### src/rtl/watch_set_ctrl_if.sv
// Bus between the watch counter / display side (master) and the time-setting controller (slave).
// Raw buttons and the live time flow into the controller; edited time, load strobe and blink mask flow out.
interface watch_set_ctrl_if;
   logic       btn_mode;
   logic       btn_up;
   logic       btn_down;
   logic [3:0] cur_h_ten, cur_h_one, cur_m_ten, cur_m_one, cur_s_ten, cur_s_one;
   logic [3:0] set_h_ten, set_h_one, set_m_ten, set_m_one, set_s_ten, set_s_one;
   logic       set_load;
   logic [1:0] edit_field;
   logic [5:0] blink_mask;

   modport master (
      output btn_mode, btn_up, btn_down,
      output cur_h_ten, cur_h_one, cur_m_ten, cur_m_one, cur_s_ten, cur_s_one,
      input  set_h_ten, set_h_one, set_m_ten, set_m_one, set_s_ten, set_s_one,
      input  set_load, edit_field, blink_mask
   );

   modport slave (
      input  btn_mode, btn_up, btn_down,
      input  cur_h_ten, cur_h_one, cur_m_ten, cur_m_one, cur_s_ten, cur_s_one,
      output set_h_ten, set_h_one, set_m_ten, set_m_one, set_s_ten, set_s_one,
      output set_load, edit_field, blink_mask
   );
endinterface

### src/rtl/watch_set_ctrl.sv
// Watch time-setting front end: button debounce, hour/minute/second edit FSM, load strobe and blink mask.
// Define WATCH_SET_REPEAT_EN to build auto-repeat for held up/down buttons.
module watch_set_ctrl #(
   parameter int DEBOUNCE_MS  = 20,
   parameter int BLINK_HALF   = 500,
   parameter int EDIT_TIMEOUT = 10000,
   parameter int REPEAT_DELAY = 500,
   parameter int REPEAT_RATE  = 150
) (
   input  logic               clk,
   input  logic               rst,
   watch_set_ctrl_if.slave    bus
);
   localparam int DbW   = $clog2(DEBOUNCE_MS + 1);
   localparam int IdleW = $clog2(EDIT_TIMEOUT + 1);
   localparam int BlW   = $clog2(BLINK_HALF + 1);

   typedef enum logic [1:0] {RUN = 2'd0, EDIT_H = 2'd1, EDIT_M = 2'd2, EDIT_S = 2'd3} state_e;

   // Button vectors are ordered {mode, up, down}.
   logic [2:0]     sync1_q, sync2_q, level_q, levelPrev_q, press_q;
   logic [DbW-1:0] dbCnt_q [3];

   always_ff @(posedge clk) begin
      if (rst) begin
         sync1_q     <= '0;
         sync2_q     <= '0;
         level_q     <= '0;
         levelPrev_q <= '0;
         press_q     <= '0;
         for (int i = 0; i < 3; i++) dbCnt_q[i] <= '0;
      end else begin
         sync1_q     <= {bus.btn_mode, bus.btn_up, bus.btn_down};
         sync2_q     <= sync1_q;
         levelPrev_q <= level_q;
         press_q     <= level_q & ~levelPrev_q;
         for (int i = 0; i < 3; i++) begin
            if (sync2_q[i] != level_q[i]) begin
               if (dbCnt_q[i] == DbW'(DEBOUNCE_MS - 1)) begin
                  level_q[i] <= sync2_q[i];
                  dbCnt_q[i] <= '0;
               end else begin
                  dbCnt_q[i] <= dbCnt_q[i] + 1'b1;
               end
            end else begin
               dbCnt_q[i] <= '0;
            end
         end
      end
   end

   // Out-of-range or non-BCD field values collapse to 00 on the first step.
   function automatic logic [7:0] bcdStep(input logic [3:0] tens, input logic [3:0] ones,
                                          input logic [7:0] maxVal, input logic up);
      logic [7:0] v;
      logic [7:0] n;
      v = {4'd0, tens} * 8'd10 + {4'd0, ones};
      if (tens > 4'd9 || ones > 4'd9 || v > maxVal) n = 8'd0;
      else if (up) n = (v == maxVal) ? 8'd0 : v + 8'd1;
      else         n = (v == 8'd0) ? maxVal : v - 8'd1;
      bcdStep = {4'(n / 8'd10), 4'(n % 8'd10)};
   endfunction

   state_e           state_q, state_d;
   logic [23:0]      edit_q, edit_d;
   logic             load_q, load_d, phase_q, phase_d;
   logic [5:0]       mask_q, mask_d;
   logic [IdleW-1:0] idle_q, idle_d;
   logic [BlW-1:0]   blinkCnt_q, blinkCnt_d;
   logic             modeEv, upEv, dnEv, repUp, repDn, doUp, doDn, stepped;
   logic [3:0]       selTens, selOnes;
   logic [7:0]       selMax, stepVal;

   assign modeEv = press_q[2];
   assign upEv   = press_q[1] & ~press_q[0];
   assign dnEv   = press_q[0] & ~press_q[1];
   assign doUp   = ~modeEv & (upEv | repUp) & ~(dnEv | repDn);
   assign doDn   = ~modeEv & (dnEv | repDn) & ~(upEv | repUp);

`ifdef WATCH_SET_REPEAT_EN
   localparam int RpW = $clog2(REPEAT_DELAY + 1);
   logic [RpW-1:0] repCnt_q, repCnt_d;
   logic           held;

   // repCnt_q counts cycles since the press; zero means no repeat is armed.
   always_comb begin
      held     = level_q[1] ^ level_q[0];
      repUp    = 1'b0;
      repDn    = 1'b0;
      repCnt_d = repCnt_q;
      if (state_q == RUN || modeEv || !held) begin
         repCnt_d = '0;
      end else if (upEv || dnEv) begin
         repCnt_d = RpW'(1);
      end else if (repCnt_q != '0) begin
         if (repCnt_q == RpW'(REPEAT_DELAY)) begin
            repUp    = level_q[1];
            repDn    = level_q[0];
            repCnt_d = RpW'(REPEAT_DELAY - REPEAT_RATE + 1);
         end else begin
            repCnt_d = repCnt_q + 1'b1;
         end
      end
   end

   always_ff @(posedge clk) begin
      if (rst) repCnt_q <= '0;
      else     repCnt_q <= repCnt_d;
   end
`else
   assign repUp = 1'b0;
   assign repDn = 1'b0;
`endif

   always_comb begin
      case (state_q)
         EDIT_M:  begin selTens = edit_q[15:12]; selOnes = edit_q[11:8];  selMax = 8'd59; end
         EDIT_S:  begin selTens = edit_q[7:4];   selOnes = edit_q[3:0];   selMax = 8'd59; end
         default: begin selTens = edit_q[23:20]; selOnes = edit_q[19:16]; selMax = 8'd23; end
      endcase
      stepVal = bcdStep(selTens, selOnes, selMax, doUp);
   end

   always_comb begin
      state_d    = state_q;
      edit_d     = edit_q;
      load_d     = 1'b0;
      idle_d     = idle_q;
      blinkCnt_d = blinkCnt_q;
      phase_d    = phase_q;
      mask_d     = 6'b0;
      stepped    = (state_q != RUN) && (doUp || doDn);

      case (state_q)
         RUN:     if (modeEv) begin
                     edit_d  = {bus.cur_h_ten, bus.cur_h_one, bus.cur_m_ten,
                                bus.cur_m_one, bus.cur_s_ten, bus.cur_s_one};
                     state_d = EDIT_H;
                  end
         EDIT_H:  if (modeEv) state_d = EDIT_M;
         EDIT_M:  if (modeEv) state_d = EDIT_S;
         default: if (modeEv) begin
                     state_d = RUN;
                     load_d  = 1'b1;
                  end
      endcase

      if (stepped) begin
         case (state_q)
            EDIT_M:  edit_d[15:8]  = stepVal;
            EDIT_S:  edit_d[7:0]   = stepVal;
            default: edit_d[23:16] = stepVal;
         endcase
      end

      if (state_q == RUN || press_q != 3'b0 || stepped) begin
         idle_d = '0;
      end else if (idle_q == IdleW'(EDIT_TIMEOUT - 1)) begin
         idle_d  = '0;
         state_d = RUN;
      end else begin
         idle_d = idle_q + 1'b1;
      end

      // Phase restarts visible whenever the field changes or a value steps.
      if (state_d == RUN || state_d != state_q || stepped) begin
         blinkCnt_d = '0;
         phase_d    = 1'b0;
      end else if (blinkCnt_q == BlW'(BLINK_HALF - 1)) begin
         blinkCnt_d = '0;
         phase_d    = ~phase_q;
      end else begin
         blinkCnt_d = blinkCnt_q + 1'b1;
      end

      if (phase_d) begin
         case (state_d)
            EDIT_H:  mask_d = 6'b110000;
            EDIT_M:  mask_d = 6'b001100;
            EDIT_S:  mask_d = 6'b000011;
            default: mask_d = 6'b000000;
         endcase
      end
   end

   always_ff @(posedge clk) begin
      if (rst) begin
         state_q    <= RUN;
         edit_q     <= '0;
         load_q     <= 1'b0;
         idle_q     <= '0;
         blinkCnt_q <= '0;
         phase_q    <= 1'b0;
         mask_q     <= '0;
      end else begin
         state_q    <= state_d;
         edit_q     <= edit_d;
         load_q     <= load_d;
         idle_q     <= idle_d;
         blinkCnt_q <= blinkCnt_d;
         phase_q    <= phase_d;
         mask_q     <= mask_d;
      end
   end

   assign {bus.set_h_ten, bus.set_h_one, bus.set_m_ten,
           bus.set_m_one, bus.set_s_ten, bus.set_s_one} = edit_q;
   assign bus.set_load   = load_q;
   assign bus.edit_field = state_q;
   assign bus.blink_mask = mask_q;
endmodule

### src/flat_wrapper.sv
// flat-port wrapper written by rule: the top's interface ports become plain ports
module watch_set_ctrl_flat 
#(
   parameter int DEBOUNCE_MS  = 20,
   parameter int BLINK_HALF   = 500,
   parameter int EDIT_TIMEOUT = 10000,
   parameter int REPEAT_DELAY = 500,
   parameter int REPEAT_RATE  = 150
)
  (clk, rst, bus_btn_mode, bus_btn_up, bus_btn_down, bus_cur_h_ten, bus_cur_h_one, bus_cur_m_ten, bus_cur_m_one, bus_cur_s_ten, bus_cur_s_one, bus_set_h_ten, bus_set_h_one, bus_set_m_ten, bus_set_m_one, bus_set_s_ten, bus_set_s_one, bus_set_load, bus_edit_field, bus_blink_mask);
  watch_set_ctrl_if bus_i ();
  input  logic clk;
  input  logic rst;
  input wire logic [$bits(bus_i.btn_mode)-1:0] bus_btn_mode;
  input wire logic [$bits(bus_i.btn_up)-1:0] bus_btn_up;
  input wire logic [$bits(bus_i.btn_down)-1:0] bus_btn_down;
  input wire logic [$bits(bus_i.cur_h_ten)-1:0] bus_cur_h_ten;
  input wire logic [$bits(bus_i.cur_h_one)-1:0] bus_cur_h_one;
  input wire logic [$bits(bus_i.cur_m_ten)-1:0] bus_cur_m_ten;
  input wire logic [$bits(bus_i.cur_m_one)-1:0] bus_cur_m_one;
  input wire logic [$bits(bus_i.cur_s_ten)-1:0] bus_cur_s_ten;
  input wire logic [$bits(bus_i.cur_s_one)-1:0] bus_cur_s_one;
  output wire logic [$bits(bus_i.set_h_ten)-1:0] bus_set_h_ten;
  output wire logic [$bits(bus_i.set_h_one)-1:0] bus_set_h_one;
  output wire logic [$bits(bus_i.set_m_ten)-1:0] bus_set_m_ten;
  output wire logic [$bits(bus_i.set_m_one)-1:0] bus_set_m_one;
  output wire logic [$bits(bus_i.set_s_ten)-1:0] bus_set_s_ten;
  output wire logic [$bits(bus_i.set_s_one)-1:0] bus_set_s_one;
  output wire logic [$bits(bus_i.set_load)-1:0] bus_set_load;
  output wire logic [$bits(bus_i.edit_field)-1:0] bus_edit_field;
  output wire logic [$bits(bus_i.blink_mask)-1:0] bus_blink_mask;
  assign bus_i.btn_mode = bus_btn_mode;
  assign bus_i.btn_up = bus_btn_up;
  assign bus_i.btn_down = bus_btn_down;
  assign bus_i.cur_h_ten = bus_cur_h_ten;
  assign bus_i.cur_h_one = bus_cur_h_one;
  assign bus_i.cur_m_ten = bus_cur_m_ten;
  assign bus_i.cur_m_one = bus_cur_m_one;
  assign bus_i.cur_s_ten = bus_cur_s_ten;
  assign bus_i.cur_s_one = bus_cur_s_one;
  assign bus_set_h_ten = bus_i.set_h_ten;
  assign bus_set_h_one = bus_i.set_h_one;
  assign bus_set_m_ten = bus_i.set_m_ten;
  assign bus_set_m_one = bus_i.set_m_one;
  assign bus_set_s_ten = bus_i.set_s_ten;
  assign bus_set_s_one = bus_i.set_s_one;
  assign bus_set_load = bus_i.set_load;
  assign bus_edit_field = bus_i.edit_field;
  assign bus_blink_mask = bus_i.blink_mask;
  watch_set_ctrl #(.DEBOUNCE_MS(DEBOUNCE_MS), .BLINK_HALF(BLINK_HALF), .EDIT_TIMEOUT(EDIT_TIMEOUT), .REPEAT_DELAY(REPEAT_DELAY), .REPEAT_RATE(REPEAT_RATE)) u_core (.clk(clk), .rst(rst), .bus(bus_i));
endmodule
### config.mk
export PLATFORM = ihp-sg13g2
export DESIGN_NAME = watch_set_ctrl_flat
export DESIGN_NICKNAME = d
export VERILOG_FILES = /design/src/rtl/watch_set_ctrl_if.sv /design/src/rtl/watch_set_ctrl.sv /design/src/flat_wrapper.sv
export SDC_FILE = /design/constraint.sdc
export NUM_CORES = 1
export LEC_CHECK = 0
export BUFFER_PORTS_ARGS = -buffer_cell sg13g2_buf_2
export CAP_MARGIN = 20
export CORE_MARGIN = 22
export CORE_UTILIZATION = 25
export DETAILED_ROUTE_END_ITERATION = 8
export SETUP_SLACK_MARGIN = 0.15
export SYNTH_ARGS = -nofsm -noshare
export SYNTH_HDL_FRONTEND = slang
export SYNTH_SLANG_ARGS = --single-unit
### constraint.sdc
create_clock -name clk -period 2.3 [get_ports clk]
set_input_delay 0.46 -clock clk [delete_from_list [all_inputs] [get_ports clk]]
set_output_delay 0.46 -clock clk [all_outputs]
set_load 0.01 [all_outputs]
==> results by group, run 1 <==
Outcome
  • Outcome: complete, but fails checks
  • Failing checks: max-fanout violations, negative setup slack

Global routing
  • Antenna violations before repair: 0
  • First-pass GRT wire length: 34.8 mm
  • GRT Total Usage: 0.0521
  • Vias in the first global route: 5304
  • Overflow left after global routing: 0
  • Largest net degree at the start of global routing: 17

Synthesis
  • Top cells by count, synth: dfrbpq_1, nor2_1, nand2_1
  • Synth area leaders: dfrbpq_1, nor2_1, mux2_1
  • Syn avg cell area: 15.1 um^2
  • Count of different cell masters after synthesis: 35
  • Register area share after synthesis: 0.423
  • Largest area contributor in the netlist: dfrbpq_1
  • Prevailing post-synth register cell: dfrbpq_1
  • Synth Register Bits: 84
  • Cells after Synth: about 640
  • Most frequent cell after synthesis: dfrbpq_1
  • Ys Warns: 1
  • Mapped Area: 0.00972 mm^2
  • Post-synth top area share: 0.423

Floorplan
  • Horiz. Die Dim: ~240 um
  • Ports: between 60 and 70
  • Die Span Y: approximately 240 um
  • Tap cell count: 0
  • Die area: slightly below 0.06 mm^2
  • Initial Util: 0.256
  • Row Count: 51
  • Core area: approximately 0.038 mm^2

STA
  • F_max: ~380 MHz
  • Final Hold Viols: 0
  • Final setup viols: 20
  • Transition time of the tightest slew-check pin: about 0.31 ns
  • Max-slew violations: 0
  • Min Hold Slack: around 0.23 ns
  • Max-fanout violation count: 1
  • RSZ-0062 raised after global routing: true
  • Final worst slack: -0.324 ns
  • Minimum clock period: between 2 and 3 ns
  • Final Cycle Share: 1.14
  • Slew HR: 0.875
  • Setup TNS: -4.59 ns
  • Final worst clock skew: approximately 0.0086 ns

CTS
  • CTS sink cnt: 84
  • CTS tree: built
  • CTS buffer count: 17
  • Worst-path clk slew: around 0.03 ns
  • Clk root buf: buf_8
  • Clock buffer depth: 2
  • Htree depth: 4
  • Clock latency at the later pin of the worst-skew pair: 0.30 ns
  • Post-CTS Hold Buffers: 0

Routing
  • # DRC: 0
  • DRT iter0 DRCs: between 200 and 300
  • WL/cell: ~23 um
  • Vias: approximately 5500
  • Antenna Nets Post-Route: 0
  • Vias per cell: between 5 and 6
  • Detailed Route WL: about 23 mm
  • Drt pass-1 iters: 5

Cells and area
  • Net count, final: 1004
  • Final instance area: ~0.013 mm^2
  • Area growth syn-to-layout: 34.9%
  • Number of diodes: 0
  • Share of layout cells above drive strength 1: 0.161

Power and ir drop
  • Power consumption: 3600 uW
  • Pint: 3060 uW
  • Gate power share: 0.014
  • Sw Ratio: 0.150
  • Reg power frac: 0.552
  • Worst vdd ir: 5240 uV
  • Power Density: about 270 mW/mm^2
  • NetSw: between 500 and 600 uW
  • Leakage: approximately 1.6 uW
  • Clk network pwr share: 0.434

Critical path
  • Startpoint type of the worst setup path: register
  • Crit-path max FO: 7
  • Crit path capture type: register
  • Crit path required time: about 2.5 ns
  • Critical path arrival: 2.79 ns
  • Critical path class: register to register

Placement
  • Post-DP HPWL: 18.0 mm
  • RePlAce Congestion: around 0.48
  • Placed cell area: ~0.012 mm^2
  • Port Buffers: slightly above 60

Run
  • MaxCap Viol Count: 0

Worst hold path
  • Worst hold path type: register to register
[kinds of logic (layout without fill, tap and decap cells)]
group / Yosys count / count (layout) / share of synthesized area
flops: 84 / 84 / 0.423
simple gates: 299 / 299 / 0.263
mux: 30 / 30 / 0.0560
compound gates: 121 / 121 / 0.132
xor+xnor: 52 / 52 / 0.0776
buf+inv: 57 / 315 / 0.0476
other cells: 1 / 84 / 0.000746
[worst max-delay path, stage by stage, from the launching register on]
cell,delay (ns)
dfrbpq_2,0.22
buf_2,0.09
mux2_1,0.17
a21oi_2,0.14
buf_1,0.11
buf_2,0.08
buf_2,0.07
buf_2,0.07
buf_2,0.07
buf_2,0.07
buf_2,0.07
buf_2,0.07
buf_1,0.07
buf_1,0.08
buf_1,0.07
buf_1,0.06
buf_1,0.06
buf_1,0.06
or2_1,0.08
and3_1,0.14
nand2_2,0.07
or2_1,0.12
buf_1,0.08
nor3_1,0.11
a221oi_1,0.07
buf_2,0.11
a21oi_1,0.09
[final cells by class]
class	instances	area, um^2
clock buffers	17	749
clock inverters	12	65.3
fillers	2510	24800
inverters	18	98.0
multi-input cells	502	5240
flip-flops and latches	84	4120
tie cells	84	610
repair buffers	268	2240
[power by group through the flow]
stage	clock network (uW)	registers [uW]	logic, uW
3_5_place_dp	0	2000	47.9
3_3_place_gp	0	2000	47.4
4_1_cts	1590	1990	48.1
2_1_floorplan	0	2000	25.1
5_1_grt	1650	1980	57.2
6_report	1560	1990	49.7
[through the flow]
step	worst slack, ns	util	instances
floorplan	-0.129	-	727
global placement	-0.252	0.314	920
detailed placement	-0.318	0.314	920
CTS	-0.228	0.342	974
global route	-0.471	0.346	985
finish	-0.324	0.346	985
[routing by layer]
layer,routed length (um),vias up,share of wire,GRT usage
Metal5,27,-,0.0012,0
Metal4,790,8,0.035,0.000750
Metal3,9660,149,0.42,0.0799
Metal2,12300,2443,0.54,0.134
Metal1,-,2860,-,-
[sequential cells by signal, summed over array words and instances (netlist names), 3 cells and up]
register,flops
u_core.press_q,3
u_core.bus.blink_mask,3
u_core.edit_q,24
u_core.idle_q,14
u_core.level_q,3
u_core.levelPrev_q,3
u_core.dbCnt_q,15
u_core.sync1_q,3
u_core.sync2_q,3
u_core.blinkCnt_q,9
[timing repair]
action / 4_1_cts / 5_1_grt
endpoints found under the setup margin: 20 / 20
pin swaps: 16 / 11
setup buffers: 25 / 11
gates resized for setup: 22 / 18
[worst paths after layout]
path	from	end	slack, ns	cells after the start
worst max-delay path	u_core.bus.edit_field[0]$_SDFF_PP0_	u_core.edit_q[17]$_SDFFE_PP0P_	-0.32	26
worst min-delay path	u_core.levelPrev_q[1]$_SDFF_PP0_	u_core.press_q[1]$_SDFF_PP0_	0.23	1
worst max register to register	u_core.bus.edit_field[0]$_SDFF_PP0_	u_core.edit_q[17]$_SDFFE_PP0P_	-0.32	26
worst min register to register	u_core.levelPrev_q[1]$_SDFF_PP0_	u_core.press_q[1]$_SDFF_PP0_	0.23	1
[cell usage in the layout, fill, tap and decap left out, types with 15 or more instances in the layout]
cell type,synthesis,final
a21oi_1,41,35
a221oi_1,19,19
and2_1,19,18
buf_1,27,158
buf_16,0,16
buf_2,6,100
dfrbpq_1,84,82
inv_1,18,30
mux2_1,30,29
nand2_1,70,69
nand2b_1,16,15
nand3_1,23,23
nor2_1,81,77
nor2b_1,22,22
nor3_1,28,26
o21ai_1,37,37
tiehi,1,84
xnor2_1,30,30
xor2_1,22,22
Note: power is estimated with default switching activity, not from simulation.
==> run 2, diff against run 1 <==
--- a/config.mk
+++ b/config.mk
@@ -7,9 +7,12 @@
 export LEC_CHECK = 0
 export BUFFER_PORTS_ARGS = -buffer_cell sg13g2_buf_2
 export CAP_MARGIN = 20
+export CELL_PAD_IN_SITES_DETAIL_PLACEMENT = 2
+export CELL_PAD_IN_SITES_GLOBAL_PLACEMENT = 2
 export CORE_MARGIN = 22
 export CORE_UTILIZATION = 25
 export DETAILED_ROUTE_END_ITERATION = 8
+export PLACE_DENSITY_LB_ADDON = 0.1
 export SETUP_SLACK_MARGIN = 0.15
 export SYNTH_ARGS = -nofsm -noshare
 export SYNTH_HDL_FRONTEND = slang
==> run 2 against run 1 <==
The flow still finishes with violations (max-fanout violations, negative setup slack). Combinational power increased by 5.2%. Critical path depth fell by 8. Clock skew increased by 0.0065 ns. Global-route usage is 1.2 points higher. Sequential share of layout area shrank 0.53 points. Register-to-register slack got worse by 0.04 ns. Total power increased by 0.66%. Wire length grew 22%. Via count decreased by 1.7%. Maximum frequency is 1.5% lower. Largest cell class unchanged.
==> results by group, run 2 (synthesis results as in run 1) <==
Cells and area
  • Area growth syn-to-layout: 37.2%
  • Filler cells: 2721
  • Commonest non-fill, non-tap cell in the layout: buf_1
  • Most flop-heavy register: u_core.edit_q
  • Number of diodes: 0
  • Largest register FFs: 24
  • Top Registers: u_core.edit_q (24), u_core.dbCnt_q (15), u_core.idle_q (14)
  • Most frequent cells in the layout: buf_1, buf_2, tiehi, dfrbpq_1, nor2_1
  • Final Core Density: 0.352
  • Net count, final: roughly 1000
  • Share of layout cells above drive strength 1: 0.176

STA
  • Setup TNS: -5.13 ns
  • Final worst slack: -0.363 ns
  • Final worst clock skew: 0.0151 ns
  • F_max: around 380 MHz
  • Transition time of the tightest slew-check pin: between 0.4 and 0.5 ns
  • Minimum clock period: 2.66 ns
  • Max-fanout violation count: 1
  • Final setup viols: 17
  • RSZ-0062 raised after global routing: true
  • Max-slew violations: 0
  • Final Hold Viols: 0
  • Final Cycle Share: 1.16
  • Slew HR: 0.814

Worst hold path
  • Hold EP: u_core.press_q[0]$_SDFF_PP0_
  • Min-delay src: u_core.levelPrev_q[0]$_SDFF_PP0_
  • Worst hold path type: register to register
  • Worst hold path depth: 1

Routing
  • Antenna Nets Post-Route: 0
  • WL/cell: approximately 28 um
  • DRT iter0 DRCs: about 210
  • Vias per cell: 5.38
  • Detailed Route WL: roughly 28 mm
  • # DRC: 0
  • Drt pass-1 iters: 4
  • Vias: 5365

Power and ir drop
  • Leakage: 1.57 uW
  • Worst vdd ir: 10300 uV
  • Power Density: between 200 and 300 mW/mm^2
  • Power consumption: approximately 3600 uW

Critical path
  • Reg2reg end: u_core.edit_q[20]$_SDFFE_PP0P_
  • RR Startpoint: u_core.bus.edit_field[0]$_SDFF_PP0_
  • Startpoint type of the worst setup path: register
  • Crit path capture type: register
  • Critical path class: register to register
  • Path depth of the worst reg2reg path: 18
  • R2R Setup Slk: -0.36 ns
  • Crit path required time: between 2 and 2.5 ns
  • Crit-path max FO: 8
  • Critical path arrival: 2.83 ns
  • CP startpoint: u_core.bus.edit_field[0]$_SDFF_PP0_

Global routing
  • Vias in the first global route: 6141
  • Overflow left after global routing: 0
  • Antenna violations before repair: 0
  • First-pass GRT wire length: between 40 and 50 mm
  • Largest net degree at the start of global routing: 17
  • GRT Total Usage: 0.0640

CTS
  • Clock buffer depth: 2
  • CTS tree: built
  • CTS sink cnt: between 80 and 90
  • Post-CTS Hold Buffers: 0
  • Clock latency at the later pin of the worst-skew pair: a little over 0.3 ns
  • Clk root buf: buf_8
  • Worst-path clk slew: about 0.030 ns
  • Htree depth: 4
  • CTS buffer count: 17

Floorplan
  • Row Count: just over 50
  • Horiz. Die Dim: approximately 240 um
  • Ports: a little over 60
  • Initial Util: 0.256
  • Tap cell count: 0
  • Die Span Y: around 240 um
  • Core area: approximately 0.038 mm^2
  • Die area: between 0.05 and 0.06 mm^2

Placement
  • RePlAce Congestion: slightly above 0.5
  • Port Buffers: 61
  • Post-DP HPWL: approximately 22 mm

Run
  • MaxCap Viol Count: 0

Outcome
  • Failing checks: max-fanout violations, negative setup slack
  • Outcome: complete, but fails checks
run 2: worst max path at each step:
stage | endpoint | slack (ns) | cells past startpoint
after floorplan | u_core.edit_q[18]$_SDFFE_PP0P_ | -0.13 | 14
after global placement | u_core.edit_q[10]$_SDFFE_PP0P_ | -0.44 | 15
after detailed placement | u_core.edit_q[10]$_SDFFE_PP0P_ | -0.51 | 15
after CTS | u_core.edit_q[10]$_SDFFE_PP0P_ | -0.32 | 17
after global routing | u_core.edit_q[10]$_SDFFE_PP0P_ | -0.54 | 16
final | u_core.edit_q[20]$_SDFFE_PP0P_ | -0.36 | 18
run 2: critical path, stage by stage (launching register included):
cell      delay [ns]
dfrbpq_2        0.26
buf_1           0.11
mux2_2          0.20
a21o_2          0.18
buf_1           0.09
nor2_2          0.06
a221oi_1        0.11
a221oi_1        0.25
buf_2           0.16
and3_1          0.16
buf_2           0.09
a22oi_1         0.09
buf_8           0.11
buf_1           0.07
buf_1           0.08
a21oi_1         0.07
a221oi_1        0.07
or4_1           0.25
o21ai_1         0.12
run 2: repair_timing:
item	in CTS	in global routing
gates resized for setup	40	23
pin swaps	33	36
setup endpoints to repair	20	20
setup buffers	22	23
gates cloned	0	0
run 2: final cells by class:
| cell class | instances | area, um^2 | share of cell area |
|---|---|---|---|
| Multi-Input combinational cell | 502 | 5320 | 0.399 |
| Sequential cell | 84 | 4120 | 0.309 |
| Timing Repair Buffer | 278 | 2360 | 0.177 |
| Clock buffer | 20 | 771 | 0.0578 |
| Tie cell | 84 | 610 | 0.0457 |
| Inverter | 18 | 98.0 | 0.00734 |
| Clock inverter | 12 | 65.3 | 0.00490 |
run 2: per-stage QoR:
step / cells / area [um^2] / hold WS [ns] / setup WS (ns)
6_report: 998 / 13300 / 0.229 / -0.363
3_5_place_dp: 921 / 11900 / 0.220 / -0.514
5_1_grt: 998 / 13300 / 0.246 / -0.539
3_3_place_gp: 921 / 11900 / 0.220 / -0.444
2_1_floorplan: 727 / 10300 / 0.214 / -0.129
4_1_cts: 975 / 13100 / 0.235 / -0.319
run 2: report_power, final:
part / switching, uW / internal, uW
logic: 34.6 / 17.6
clock network: 510 / 1070
registers: 2.37 / 1980
run 2: layer usage:
layer	up-vias	global-route usage	wire length [um]
Metal1	2889	-	-
Metal2	2448	0.158	15400
Metal3	28	0.104	12300
Metal4	0	0	208
Metal5	-	0	0
